## src/rtl/stack_multi_op_sequencer_pkg.sv

```systemverilog
// Shared types and opcode constants for the stack multi-op sequencer.
package stack_multi_op_sequencer_pkg;

  typedef enum logic [1:0] {
    UOP_PASS   = 2'd0,
    UOP_STORE  = 2'd1,
    UOP_LOAD   = 2'd2,
    UOP_SP_ADJ = 2'd3
  } uop_kind_e;

  localparam logic [6:0] PUSH_OPCODE = 7'b1011010;
  localparam logic [6:0] POP_OPCODE  = 7'b1011110;

  typedef enum logic {
    SEQ_IDLE   = 1'b0,
    SEQ_EXPAND = 1'b1
  } seq_state_e;

endpackage

```

## src/rtl/stack_multi_op_sequencer_reg_list_picker.sv

```systemverilog
// Combinational register-list picker: lowest set index, remaining mask,
// population count and empty flag.
module reg_list_picker #(
  parameter int MASK_W = 9,
  parameter int IDX_W  = $clog2(MASK_W),
  parameter int CNT_W  = $clog2(MASK_W + 1)
) (
  input  logic [MASK_W-1:0] mask,
  output logic [IDX_W-1:0]  low_idx,
  output logic [MASK_W-1:0] mask_rest,
  output logic [CNT_W-1:0]  count,
  output logic              empty
);

  always_comb begin
    low_idx = '0;
    count   = '0;
    // Scanning downward leaves the lowest set bit as the final winner.
    for (int i = MASK_W - 1; i >= 0; i--) begin
      if (mask[i]) low_idx = IDX_W'(i);
    end
    for (int i = 0; i < MASK_W; i++) begin
      count = count + CNT_W'(mask[i]);
    end
  end

  assign mask_rest = mask & (mask - MASK_W'(1));
  assign empty     = ~|mask;

endmodule

```

## src/rtl/stack_multi_op_sequencer.sv

```systemverilog
// Thumb PUSH/POP expander: one micro-op per listed register plus SP adjust.
// Optional stall counter enabled by defining SEQ_STALL_CNT_EN.
module stack_multi_op_sequencer
  import stack_multi_op_sequencer_pkg::*;
#(
  parameter int WORD       = 32,
  parameter int INSTR_W    = 16,
  parameter int ADDR_WIDTH = 4,
  parameter int LIST_W     = 8,
  parameter int SP_REG     = 13,
  parameter int LR_REG     = 14,
  parameter int PC_REG     = 15
) (
  input  logic                  clk_i,
  input  logic                  reset_i,
  input  logic [INSTR_W-1:0]    instr_i,
  input  logic                  instr_valid_i,
  output logic                  instr_ready_o,
  input  logic                  flush_i,
  output logic                  uop_valid_o,
  input  logic                  uop_ready_i,
  output logic [1:0]            uop_kind_o,
  output logic [INSTR_W-1:0]    uop_instr_o,
  output logic [ADDR_WIDTH-1:0] uop_reg_o,
  output logic [WORD-1:0]       uop_offset_o,
  output logic                  uop_last_o,
  output logic [31:0]           stall_cnt_o
);

  localparam int MASK_W = LIST_W + 1;
  localparam int IDX_W  = $clog2(MASK_W);
  localparam int CNT_W  = $clog2(MASK_W + 1);

  seq_state_e        state_p1;
  logic [MASK_W-1:0] mask_p1;
  logic [CNT_W-1:0]  idx_p1;
  logic [CNT_W-1:0]  n_p1;
  logic              push_p1;

  logic              is_push, is_pop, accept;
  logic [MASK_W-1:0] dec_mask, pick_in, pick_rest;
  logic [IDX_W-1:0]  pick_idx;
  logic [CNT_W-1:0]  pick_cnt;
  logic              pick_empty;

  function automatic logic [ADDR_WIDTH-1:0] idx_to_reg(input logic [IDX_W-1:0] idx,
                                                       input logic push);
    if (idx == IDX_W'(LIST_W)) return push ? ADDR_WIDTH'(LR_REG) : ADDR_WIDTH'(PC_REG);
    return ADDR_WIDTH'(idx);
  endfunction

  // PUSH stores sit below the pre-instruction SP; POP loads sit at and above it.
  function automatic logic signed [WORD-1:0] reg_offset(input logic push,
                                                        input logic [CNT_W-1:0] k,
                                                        input logic [CNT_W-1:0] n);
    logic signed [WORD-1:0] ks, ns;
    ks = signed'(WORD'(k));
    ns = signed'(WORD'(n));
    return push ? ((ks - ns) <<< 2) : (ks <<< 2);
  endfunction

  function automatic logic signed [WORD-1:0] sp_offset(input logic push,
                                                       input logic [CNT_W-1:0] n);
    logic signed [WORD-1:0] ns;
    ns = signed'(WORD'(n));
    return push ? -(ns <<< 2) : (ns <<< 2);
  endfunction

  assign is_push  = (instr_i[15:9] == PUSH_OPCODE);
  assign is_pop   = (instr_i[15:9] == POP_OPCODE);
  assign dec_mask = {instr_i[8], instr_i[LIST_W-1:0]};
  assign pick_in  = (state_p1 == SEQ_IDLE) ? dec_mask : mask_p1;

  assign instr_ready_o = !flush_i && (state_p1 == SEQ_IDLE) && (!uop_valid_o || uop_ready_i);
  assign accept        = instr_valid_i && instr_ready_o;

  reg_list_picker #(
    .MASK_W (MASK_W),
    .IDX_W  (IDX_W),
    .CNT_W  (CNT_W)
  ) u_picker (
    .mask      (pick_in),
    .low_idx   (pick_idx),
    .mask_rest (pick_rest),
    .count     (pick_cnt),
    .empty     (pick_empty)
  );

  // Output stage: flush beats transfer beats accept.
  always_ff @(posedge clk_i or negedge reset_i) begin
    if (!reset_i) begin
      state_p1     <= SEQ_IDLE;
      mask_p1      <= '0;
      idx_p1       <= '0;
      n_p1         <= '0;
      push_p1      <= 1'b0;
      uop_valid_o  <= 1'b0;
      uop_kind_o   <= UOP_PASS;
      uop_instr_o  <= '0;
      uop_reg_o    <= '0;
      uop_offset_o <= '0;
      uop_last_o   <= 1'b0;
    end else if (flush_i) begin
      uop_valid_o <= 1'b0;
      state_p1    <= SEQ_IDLE;
      mask_p1     <= '0;
      idx_p1      <= '0;
    end else if (state_p1 == SEQ_EXPAND) begin
      if (uop_ready_i) begin
        uop_valid_o <= 1'b1;
        if (pick_empty) begin
          uop_kind_o   <= UOP_SP_ADJ;
          uop_reg_o    <= ADDR_WIDTH'(SP_REG);
          uop_offset_o <= sp_offset(push_p1, n_p1);
          uop_last_o   <= 1'b1;
          state_p1     <= SEQ_IDLE;
          idx_p1       <= '0;
        end else begin
          uop_kind_o   <= push_p1 ? UOP_STORE : UOP_LOAD;
          uop_reg_o    <= idx_to_reg(pick_idx, push_p1);
          uop_offset_o <= reg_offset(push_p1, idx_p1, n_p1);
          uop_last_o   <= 1'b0;
          mask_p1      <= pick_rest;
          idx_p1       <= idx_p1 + CNT_W'(1);
        end
      end
    end else if (accept) begin
      uop_valid_o <= 1'b1;
      uop_instr_o <= instr_i;
      if (!is_push && !is_pop) begin
        uop_kind_o   <= UOP_PASS;
        uop_reg_o    <= '0;
        uop_offset_o <= '0;
        uop_last_o   <= 1'b1;
      end else if (pick_empty) begin
        uop_kind_o   <= UOP_SP_ADJ;
        uop_reg_o    <= ADDR_WIDTH'(SP_REG);
        uop_offset_o <= '0;
        uop_last_o   <= 1'b1;
      end else begin
        uop_kind_o   <= is_push ? UOP_STORE : UOP_LOAD;
        uop_reg_o    <= idx_to_reg(pick_idx, is_push);
        uop_offset_o <= reg_offset(is_push, '0, pick_cnt);
        uop_last_o   <= 1'b0;
        mask_p1      <= pick_rest;
        idx_p1       <= CNT_W'(1);
        n_p1         <= pick_cnt;
        push_p1      <= is_push;
        state_p1     <= SEQ_EXPAND;
      end
    end else if (uop_ready_i) begin
      uop_valid_o <= 1'b0;
    end
  end

`ifdef SEQ_STALL_CNT_EN
  logic [31:0] stall_cnt_p1;

  function automatic logic [31:0] sat_inc(input logic [31:0] v);
    return (v == 32'hFFFF_FFFF) ? v : v + 32'd1;
  endfunction

  always_ff @(posedge clk_i or negedge reset_i) begin
    if (!reset_i) begin
      stall_cnt_p1 <= '0;
    end else if (instr_valid_i && !instr_ready_o) begin
      stall_cnt_p1 <= sat_inc(stall_cnt_p1);
    end
  end

  assign stall_cnt_o = stall_cnt_p1;
`else
  assign stall_cnt_o = '0;
`endif

endmodule

```

## config.mk

```make
export PLATFORM = asap7
export DESIGN_NAME = stack_multi_op_sequencer
export DESIGN_NICKNAME = d
export VERILOG_FILES = /design/src/rtl/stack_multi_op_sequencer_pkg.sv /design/src/rtl/stack_multi_op_sequencer_reg_list_picker.sv /design/src/rtl/stack_multi_op_sequencer.sv
export SDC_FILE = /design/constraint.sdc
export NUM_CORES = 1
export LEC_CHECK = 0
export BUFFER_PORTS_ARGS = -buffer_cell BUFx2_ASAP7_75t_R
export CAP_MARGIN = 25
export CORE_UTILIZATION = 45
export CORNER = TC
export DETAILED_ROUTE_END_ITERATION = 12
export GPL_TIMING_DRIVEN = 0
export PLACE_DENSITY_LB_ADDON = 0.05
export SKIP_CTS_REPAIR_TIMING = 1
export SLEW_MARGIN = 15
export SYNTH_ARGS = -nofsm -noshare
export SYNTH_HDL_FRONTEND = slang
export SYNTH_SLANG_ARGS = --single-unit
```

## constraint.sdc

```tcl
# times in ps, capacitances in fF
create_clock -name clk_i -period 560 [get_ports clk_i]
set_input_delay 112 -clock clk_i [delete_from_list [all_inputs] [get_ports clk_i]]
set_output_delay 112 -clock clk_i [all_outputs]
set_load 1 [all_outputs]
```

==> impl_metrics.csv, run 1 <==
group,metric,value,unit
final_layout,diodes,0,
status,violations,"negative setup slack",
global_route,grt_max_degree,48,
detailed_routing,vias_per_cell,5.79,
global_route,grt_overflow,0,
final_layout,drive_above_1_share,41.5,%
power,leakagePower,50.4,nW
worst_setup_path,crit_required,601,ps
timing,skew,5.81,ps
worst_setup_path,crit_fanout,7,
job,drv_cap,0,
logic_synthesis,synth_xor_area_share,2.67,%
timing,hold_violations,0,
global_route,grt_pass1_wl,1650,um
cts,clk_latency,58,ps
logic_synthesis,synth-simple-area-share,19.1,%
floorplanning,dieWidth,12.3,um
timing,rsz0062_at_grt,"yes",
floorplanning,die_h,12.3,um
placement,hpwl,835,um
timing,slew_viol_final,0,
logic_synthesis,synth_compound_area_share,19.4,%
cts,cts-buffers-inserted,5,
global_route,grt_pass1_vias,3431,
floorplanning,rows,37,
placement,postPlaceCellArea,59.2,um^2
final_layout,area_growth,28.5,%
final_layout,final_nets,596,
logic_synthesis,ys_types,34,
timing,worst_pin_slew,211,ps
detailed_routing,routedWlPerCell,1.63,um
timing,setup_ws,-21.0,ps
detailed_routing,drt-initial-drc-count,72,
status,status,"finished with violations",
timing,post-route-period-util,104,%
detailed_routing,drc,0,
placement,place_congestion,0.547,
hold_path,hold_path.class,"reg -> reg",
power,power_density,4170,nW/um^2
timing,max_slew_margin,34.1,%
cts,cts-root-buf,"BUFx2",
detailed_routing,postRouteAntennaNets,0,
detailed_routing,first_pass_iters,4,
cts,htreeDepth,2,
power,total_power,0.258,mW
cts,clock-sinks,47,
detailed_routing,wl,1050,um
logic_synthesis,ys_ff_latch,47,
timing,hold_slack,54.1,ps
logic_synthesis,syn_area_per_cell,0.123,um^2
logic_synthesis,syn_area,48.1,um^2
timing,setup_viol,3,
global_route,globalRouteTotalUtil,8.32,%
floorplanning,floorplan.initialDensity,46.9,%
final_layout,final_cell_count_no_fill,642,
final_layout,postLayoutCellArea,61.8,um^2
placement,dp.cells,619,
timing,min_period,581,ps
worst_setup_path,criticalPathCategory,"reg -> reg",
worst_setup_path,cp.arrival,622,ps
cts,cts_tree,"done",
logic_synthesis,synth_comb_area_leader,"compound AO/OA/AOI/OAI gates",
logic_synthesis,ys_seq_area_share,37.1,%
floorplanning,ios,110,
detailed_routing,num_vias,3717,
placement,port_buffers,74,
cts,clkSlewWorstSetupHoldPaths,42,ps
placement,dp_slack,-66.5,ps
logic_synthesis,yosys_warnings,1,
cts,clk_path_buf_depth,2,
floorplanning,dieArea,152,um^2
power,peakVddDrop,0.00159,V
timing,fmax,1720,MHz
logic_synthesis,synth_cells,392,
worst_setup_path,cp-start-kind,"register",
logic_synthesis,synthAdderAreaFrac,3.40,%
final_layout,nFillCells,609,
worst_setup_path,endpoint_kind,"register",
floorplanning,fp.coreArea,102,um^2
worst paths after layout:
path | startpoint | endpoint | slack (ps) | depth (start not counted)
min in group asynchronous | reset_i | idx_p1[2] | 88 | 1
max in group asynchronous | reset_i | uop_instr_o[14] | 427 | 1
worst max-delay path | state_p1 | uop_offset_o[4] | -21 | 16
worst max register to register | state_p1 | uop_offset_o[4] | -21 | 16
worst min register to register | uop_kind_o[1] | uop_kind_o[1] | 54 | 1
worst min-delay path | uop_kind_o[1] | uop_kind_o[1] | 54 | 1
cell families (layout without fill, tap and decap cells):
group           Yosys count  count (layout)
other cells               2              81
simple gates            101             101
xor+xnor                  8               8
fa+ha+maj                 8               8
compound gates           88              88
flops                    47              47
buf+inv                 138             235
Yosys cell counts:
cell type	n	area (um^2)
BUFx2	69	5.03
AO21x1	36	3.15
BUFx3	3	0.262
AND4x1	4	0.408
NOR3x1	2	0.321
OA22x2	1	0.146
AND3x1	8	0.700
AO32x2	2	0.262
INVx2	2	0.117
TIELOx1	1	0.0437
OR2x2	9	0.787
AOI21x1	7	0.816
NOR2x1	26	2.27
XNOR2x2	7	1.12
NAND2x1	20	1.75
FAx1	8	1.63
BUFx12f	1	0.262
OA21x2	14	1.43
TIEHIx1	1	0.0437
OR3x1	11	0.962
AO22x1	3	0.394
XOR2x2	1	0.160
BUFx6f	3	0.437
OA211x2	7	0.816
AO32x1	6	0.700
OR4x1	5	0.510
NAND3x1	1	0.160
AO221x1	5	0.729
AO222x2	1	0.175
OAI21x1	6	0.700
AND2x2	15	1.31
INVx3	1	0.0729
DFFASRHQNx1	47	17.8
INVx1	59	2.58
layout make-up:
type	instances	area, um^2	share of cell area, %
multi-input combinational	205	21.7	35.1
sequential	47	17.8	28.8
timing repair buffer	90	6.79	11.0
buffer	75	6.17	9.98
tie	81	3.54	5.73
inverter	62	2.81	4.55
tap	74	2.16	3.49
clock buffer	7	0.714	1.16
clock inverter	1	0.0875	0.142
flip-flops by register name, indices dropped and copies added, names as in the netlist:
register and count:
uop_instr_o 16, state_p1 1, push_p1 1, mask_p1 8, uop_reg_o 4, n_p1 4, uop_last_o 1, uop_valid_o 1
uop_kind_o 2, idx_p1 4, uop_offset_o 5
placed cells by master (no fill, tap or decap), types with 11 or more instances in the layout:
master and instances:
BUFx3 18, AND2x2 14, TIELOx1 34, OA21x2 14
OR3x1 11, NOR2x1 26, BUFx2 146, DFFASRHQNx1 47
TIEHIx1 47, NAND2x1 18, INVx1 59, AO21x1 36
per-layer routing:
| layer | vias to the layer above | wire [um] | global-route usage (%) |
|---|---|---|---|
| M1 | 1456 | - | - |
| M2 | 1994 | 419 | 19.6 |
| M3 | 223 | 464 | 16.0 |
| M4 | 44 | 117 | 3.02 |
| M5 | 0 | 42 | 2.27 |
| M6 | 0 | 0 | 0 |
| M7 | - | 0 | 0 |
worst max-delay path: stages (launching register included):
cell	delay [ps]
DFFASRHQNx1	68
BUFx6f	27
BUFx12f	20
BUFx12f	18
AND3x4	24
OR2x2	25
FAx1	63
FAx1	67
INVx1	21
FAx1	39
INVx1	15
AND2x2	25
FAx1	50
BUFx3	28
AND2x4	18
XNOR2x2	27
AO221x1	24
per-stage QoR:
stage               TNS [ps]  util [%]
global route            -111      60.3
CTS                     -154      58.5
floorplan              -9.89         -
detailed placement      -223      57.7
global placement        -230      57.7
finish                 -42.8      60.3
power by group:
part	total (mW)	internal, mW	switching, mW	leakage [nW]
clock network	0.0546	0.0219	0.0327	0.921
registers	0.0868	0.0800	0.00680	7.59
logic	0.116	0.0636	0.0528	41.9
Power figures use the tool's default switching activity.
==> run 2: changes to the inputs <==
--- a/config.mk
+++ b/config.mk
@@ -5,8 +5,10 @@
 export SDC_FILE = /design/constraint.sdc
 export NUM_CORES = 1
 export LEC_CHECK = 0
+export ABC_AREA = 1
 export BUFFER_PORTS_ARGS = -buffer_cell BUFx2_ASAP7_75t_R
 export CAP_MARGIN = 25
+export CORE_MARGIN = 2.5
 export CORE_UTILIZATION = 45
 export CORNER = TC
 export DETAILED_ROUTE_END_ITERATION = 12
==> impl_metrics.csv, run 2 <==
group,metric,value,unit
final_layout,area_growth,26.4,%
logic_synthesis,yosysMostFrequentCell,"INVx1",
worst_setup_path,cp_slowest_cell,"FAx1",
worst_setup_path,crit_chain,"BUFx12, BUFx12f, BUFx12f, AND3x4, INVx4, NAND2x2, FAx1, FAx1, INVx1, FAx1, BUFx3, NOR2x2, FAx1, BUFx3, NAND2x2, XOR2x2, OA21x2, AOI21x1",
final_layout,final_cell_mix,"139 x BUFx2, 66 x INVx1, 47 x DFFASRHQNx1, 47 x TIEHIx1, 43 x NAND2x1",
detailed_routing,first_pass_iters,4,
timing,fmax,1670,MHz
detailed_routing,routedWlPerCell,1.84,um
logic_synthesis,ys_types,34,
final_layout,regMostFlops,"uop_instr_o",
floorplanning,ios,110,
timing,skew,5.06,ps
floorplanning,rows,39,
final_layout,multi_input_comb_area,26.6,um^2
final_layout,nFillCells,661,
logic_synthesis,syn_area,52.9,um^2
detailed_routing,drt-initial-drc-count,74,
placement,postPlaceCellArea,64.4,um^2
floorplanning,floorplan.initialDensity,46.5,%
cts,clkSlewWorstSetupHoldPaths,26,ps
worst_setup_path,crit_required,601,ps
global_route,globalRouteTotalUtil,5.79,%
placement,dp_slack,-121,ps
logic_synthesis,netlist_top_cells_count,"67 x INVx1, 65 x BUFx2, 47 x DFFASRHQNx1",
logic_synthesis,async_flop_share,100,%
timing,slew_viol_final,0,
placement,dp.cells,660,
global_route,m4_usage,2.76,%
power,peakVddDrop,0.00217,V
floorplanning,fp.coreArea,114,um^2
placement,place_congestion,0.563,
detailed_routing,vias_per_cell,5.49,
job,drv_cap,0,
timing,max_slew_margin,31.1,%
worst_setup_path,reg2reg_setup_slack,-37,ps
cts,clock-sinks,47,
worst_setup_path,cp-start-kind,"register",
logic_synthesis,synth_top_area_cell,"DFFASRHQNx1",
cts,htreeDepth,2,
cts,cts-buffers-inserted,5,
final_layout,largest_reg_flops,16,
timing,hold_violations,0,
final_layout,final_cell_count_no_fill,683,
final_layout,diodes,0,
worst_setup_path,cpPeakStageDelay,69,ps
logic_synthesis,syn_area_per_cell,0.123,um^2
hold_path,hold_path.class,"reg -> reg",
final_layout,top_regs,"uop_instr_o: 16 flops, mask_p1: 8 flops, uop_offset_o: 5 flops",
final_layout,postLayoutCellArea,66.9,um^2
power,total_power,0.281,mW
logic_synthesis,ys_seq_area_share,33.7,%
global_route,grt-busiest-layer,"M2",
cts,clk_latency,60,ps
global_route,use_m2,13.1,%
worst_setup_path,r2r_cells,18,
power,power_density,4190,nW/um^2
logic_synthesis,synthFlopType,"DFFASRHQNx1",
hold_path,hold_depth,1,
final_layout,drive_above_1_share,37.4,%
worst_setup_path,criticalPathCategory,"reg -> reg",
worst_setup_path,crit_fanout,6,
global_route,globalRoutem3Util,10.5,%
global_route,grt_max_degree,48,
logic_synthesis,yosysTopAreaCellShare,33.7,%
worst_setup_path,cpMostUsedCell,"FAx1",
status,violations,"negative setup slack",
timing,setup_ws,-37.0,ps
timing,post-route-period-util,107,%
worst_setup_path,endpoint_kind,"register",
cts,clk_path_buf_depth,2,
detailed_routing,num_vias,3748,
detailed_routing,postRouteAntennaNets,0,
final_layout,final_nets,634,
global_route,grt_pass1_wl,1850,um
final_layout,ff_latch_area,17.8,um^2
placement,port_buffers,74,
global_route,grt_overflow,0,
power,leakagePower,52.2,nW
logic_synthesis,ys_ff_latch,47,
detailed_routing,drc,0,
timing,worst_pin_slew,221,ps
floorplanning,dieWidth,15.8,um
placement,hpwl,1040,um
status,status,"finished with violations",
logic_synthesis,yosys_warnings,1,
timing,setup_viol,3,
timing,min_period,597,ps
logic_synthesis,synth_area_leaders,"DFFASRHQNx1 34%, BUFx2 9.0%, OAI21x1 7.5%, NAND2x1 7.4%, INVx1 5.5%",
worst_setup_path,cp.arrival,638,ps
cts,cts-root-buf,"BUFx4",
floorplanning,die_h,15.8,um
final_layout,final_util,58.8,%
global_route,grt_pass1_vias,3363,
timing,rsz0062_at_grt,"yes",
detailed_routing,wl,1260,um
cts,cts_tree,"done",
logic_synthesis,synth_cells,429,
floorplanning,dieArea,251,um^2
final_layout,final_common_cell,"BUFx2",
==> run 2: worst max-delay path, delay by kind of cell (launching register included) <==
| family | cells | cell delay, ps |
|---|---|---|
| AO/OA/AOI/OAI | 2 | 36 |
| AND/OR/NAND/NOR | 4 | 60 |
| buffers and inverters | 7 | 157 |
| adder cells (fa/ha/maj) | 4 | 231 |
| flip-flops | 1 | 63 |
| XOR/XNOR | 1 | 28 |
==> run 2: cells by family (layout without fill, tap and decap cells) <==
logic type	after synthesis	after routing	share of synthesized area, %
compound gates	90	90	18.4
xor+xnor	9	9	2.73
other cells	2	81	0.165
flops	47	47	33.7
buf+inv	142	239	16.7
fa+ha+maj	8	8	3.09
simple gates	131	131	25.2
==> run 2: stage by stage <==
step / hold WS, ps / TNS (ps)
CTS: 55.2 / -341
global route: 57.7 / -179
global placement: 56.3 / -305
floorplan: 54.2 / -103
detailed placement: 56.4 / -331
finish: 55.3 / -83.2
==> run 2: layout make-up <==
type / count / area share (%)
plain buffers: 71 / 8.69
repair buffers: 90 / 10.5
inverters: 71 / 4.81
well taps: 78 / 3.40
flip-flops and latches: 47 / 26.6
clock buffers: 5 / 0.763
multi-input cells: 238 / 39.7
tie cells: 81 / 5.29
clock inverters: 2 / 0.240
==> run 2: metal layers <==
metal  share of wire (%)  wire length (um)  up-vias
M6                     0                 0        0
M4                    12               145       51
M7                     0                 0        -
M1                     -                 -     1520
M3                    44               550      197
M2                    39               486     1980
M5                   5.9                74        0
==> run 2: worst paths after layout <==
kind | from | to
max | state_p1 | uop_offset_o[4]
min | uop_kind_o[0] | uop_kind_o[0]
max reg2reg | state_p1 | uop_offset_o[4]
min reg2reg | uop_kind_o[0] | uop_kind_o[0]
max in group asynchronous | reset_i | n_p1[0]
min in group asynchronous | reset_i | uop_instr_o[15]
==> run 2: where the power goes <==
part           internal, mW  leakage, nW  switching, mW
clock                0.0179        0.776         0.0325
combinational        0.0688         44.0         0.0727
sequential           0.0830         7.45        0.00552
total                 0.170         52.2          0.111
==> run 3: changes to the inputs <==
--- a/config.mk
+++ b/config.mk
@@ -8,13 +8,14 @@
 export ABC_AREA = 1
 export BUFFER_PORTS_ARGS = -buffer_cell BUFx2_ASAP7_75t_R
 export CAP_MARGIN = 25
+export CELL_PAD_IN_SITES_DETAIL_PLACEMENT = 1
+export CELL_PAD_IN_SITES_GLOBAL_PLACEMENT = 1
 export CORE_MARGIN = 2.5
-export CORE_UTILIZATION = 45
+export CORE_UTILIZATION = 38
 export CORNER = TC
 export DETAILED_ROUTE_END_ITERATION = 12
 export GPL_TIMING_DRIVEN = 0
 export PLACE_DENSITY_LB_ADDON = 0.05
-export SKIP_CTS_REPAIR_TIMING = 1
 export SLEW_MARGIN = 15
 export SYNTH_ARGS = -nofsm -noshare
 export SYNTH_HDL_FRONTEND = slang
==> constraint.sdc (replaced) <==
# times in ps, capacitances in fF
create_clock -name clk_i -period 560 [get_ports clk_i]
set_input_delay 112 -clock clk_i [delete_from_list [all_inputs] [get_ports clk_i]]
set_output_delay 112 -clock clk_i [all_outputs]
set_load 5 [all_outputs]
==> impl_metrics.csv, run 3 (same netlist as run 2, synthesis figures left out) <==
group,metric,value,unit
status,status,"finished with violations",
status,violations,"negative setup slack",
power,total_power,0.330,mW
worst_setup_path,crit_fanout,4,
worst_setup_path,cpMostUsedCell,"FAx1",
placement,dp.cells,666,
worst_setup_path,cpPeakStageDelay,65,ps
timing,worst_pin_slew,221,ps
worst_setup_path,crit_chain,"BUFx12, BUFx12f, BUFx12f, AND3x4, INVx4, NAND2x2, FAx1, FAx1, INVx1, FAx1, NOR2x1, FAx1, BUFx3, NAND2x2, XOR2x2, OA21x2, AOI21x1",
final_layout,final_nets,636,
power,leakagePower,52.1,nW
final_layout,drive_above_1_share,37.7,%
worst_setup_path,r2r_end,"uop_offset_o[4]",
placement,dp_slack,-119,ps
floorplanning,fp.coreArea,133,um^2
timing,post-route-period-util,105,%
power,comb_power_share,55.1,%
worst_setup_path,cp_slowest_cell,"FAx1",
floorplanning,ios,110,
power,clkPwrFrac,18.0,%
worst_setup_path,reg2reg_setup_slack,-26,ps
cts,clkSlewWorstSetupHoldPaths,27,ps
placement,port_buffers,74,
final_layout,top_regs,"uop_instr_o: 16 flops, mask_p1: 8 flops, uop_offset_o: 5 flops",
timing,min_period,586,ps
job,drv_cap,0,
final_layout,multi_input_comb_area,26.6,um^2
timing,skew,4.85,ps
cts,cts_hold_buffers,0,
floorplanning,die_h,16.8,um
timing,max_slew_margin,31.0,%
timing,rsz0062_at_grt,"yes",
worst_setup_path,criticalPathCategory,"reg -> reg",
worst_setup_path,cp-start-kind,"register",
detailed_routing,num_vias,3937,
detailed_routing,wl_m2,544,um
power,seqPwrFrac,26.8,%
power,internal_power,0.179,mW
detailed_routing,wl,1390,um
timing,hold_violations,0,
final_layout,area_growth,27.4,%
floorplanning,rows,42,
detailed_routing,postRouteAntennaNets,0,
cts,clock-sinks,47,
worst_setup_path,crit_start,"state_p1",
timing,setup_ws,-26.0,ps
placement,hpwl,1140,um
detailed_routing,drc,0,
cts,cts_tree,"done",
final_layout,nFillCells,1034,
final_layout,final_cell_mix,"139 x BUFx2, 66 x INVx1, 47 x DFFASRHQNx1, 47 x TIEHIx1, 43 x NAND2x1",
detailed_routing,m3_length,592,um
worst_setup_path,cp.arrival,628,ps
final_layout,diodes,0,
worst_setup_path,crit_required,602,ps
cts,clk_path_buf_depth,2,
power,p_sw,0.151,mW
power,power_density,4890,nW/um^2
worst_setup_path,endpoint_kind,"register",
global_route,grt_pass1_vias,3817,
hold_path,hold_path.class,"reg -> reg",
detailed_routing,routedWlPerCell,2.00,um
detailed_routing,vias_per_cell,5.69,
floorplanning,dieArea,282,um^2
worst_setup_path,r2r_cells,17,
worst_setup_path,cp-endpoint,"uop_offset_o[4]",
power,p_sw_share,45.7,%
timing,fmax,1710,MHz
final_layout,final_common_cell,"BUFx2",
global_route,grt_pass1_wl,2100,um
detailed_routing,wl_m4,167,um
final_layout,ff_latch_area,17.8,um^2
global_route,grt_overflow,0,
detailed_routing,first_pass_iters,2,
timing,slew_viol_final,0,
floorplanning,floorplan.initialDensity,39.8,%
cts,clk_latency,60,ps
detailed_routing,drt-initial-drc-count,27,
global_route,grt_max_degree,48,
final_layout,final_cell_count_no_fill,692,
final_layout,largest_reg_flops,16,
cts,cts-buffers-inserted,5,
timing,setup_viol,3,
global_route,globalRouteTotalUtil,5.89,%
final_layout,regMostFlops,"uop_instr_o",
power,peakVddDrop,0.00138,V
floorplanning,dieWidth,16.8,um
cts,htreeDepth,2,
cts,cts-root-buf,"BUFx4",
worst_setup_path,reg2reg_from,"state_p1",
placement,place_congestion,0.552,
==> run 3: cell type report <==
| class | instances | share of cell area, % |
|---|---|---|
| Buffer | 71 | 8.63 |
| Clock buffer | 6 | 1.02 |
| Clock inverter | 2 | 0.281 |
| Inverter | 71 | 4.78 |
| Multi-Input combinational cell | 238 | 39.5 |
| Sequential cell | 47 | 26.4 |
| Tap cell | 84 | 3.63 |
| Tie cell | 81 | 5.26 |
| Timing Repair Buffer | 92 | 10.5 |
==> run 3: per-layer routing <==
layer / up-vias / track usage (%)
M7: - / 0
M6: 0 / 0
M5: 2 / 2.23
M4: 59 / 3.24
M3: 190 / 10.6
M2: 2162 / 12.8
M1: 1524 / -
==> run 3: per-stage QoR <==
stage	cell area (um^2)	util, %	hold slack, ps	TNS (ps)
6_report	67.4	50.7	54.8	-61.3
5_1_grt	67.4	50.7	57.5	-155
4_1_cts	67.1	50.5	55.5	-78.0
3_5_place_dp	64.6	48.6	56.4	-324
3_3_place_gp	64.6	48.6	56.4	-317
2_1_floorplan	56.7	-	54.2	-107
==> run 3: timing repair <==
item / CTS / global route
setup endpoints to repair: 4 / 5
gates resized for setup: 5 / 1
pin swaps: 11 / 4
setup buffers: 15 / 3
==> run 3: worst max-delay path: cells and delay by family, from the launching register on <==
kind,cells,cell delay (ps)
adder cells (fa/ha/maj),4,237
buffers and inverters,6,126
AND/OR/NAND/NOR,4,73
flip-flops,1,64
AO/OA/AOI/OAI,2,36
XOR/XNOR,1,28
==> run 3: worst min path at each step <==
stage / start / to / slack (ps) / cells past startpoint
6_report: uop_kind_o[0] / uop_kind_o[0] / 55 / 1
3_3_place_gp: uop_kind_o[0] / uop_kind_o[0] / 56 / 1
3_5_place_dp: mask_p1[1] / mask_p1[1] / 56 / 1
4_1_cts: uop_kind_o[0] / uop_kind_o[0] / 56 / 1
2_1_floorplan: mask_p1[1] / mask_p1[1] / 54 / 1
5_1_grt: uop_kind_o[1] / uop_kind_o[1] / 57 / 1
==> run 3: power by group through the flow <==
stage | clock network [mW] | registers, mW | logic (mW)
after floorplan | 0 | 0.0902 | 0.131
after global placement | 0 | 0.0908 | 0.166
after detailed placement | 0 | 0.0911 | 0.168
after CTS | 0.0611 | 0.0887 | 0.180
after global routing | 0.0635 | 0.0891 | 0.191
final | 0.0595 | 0.0885 | 0.182
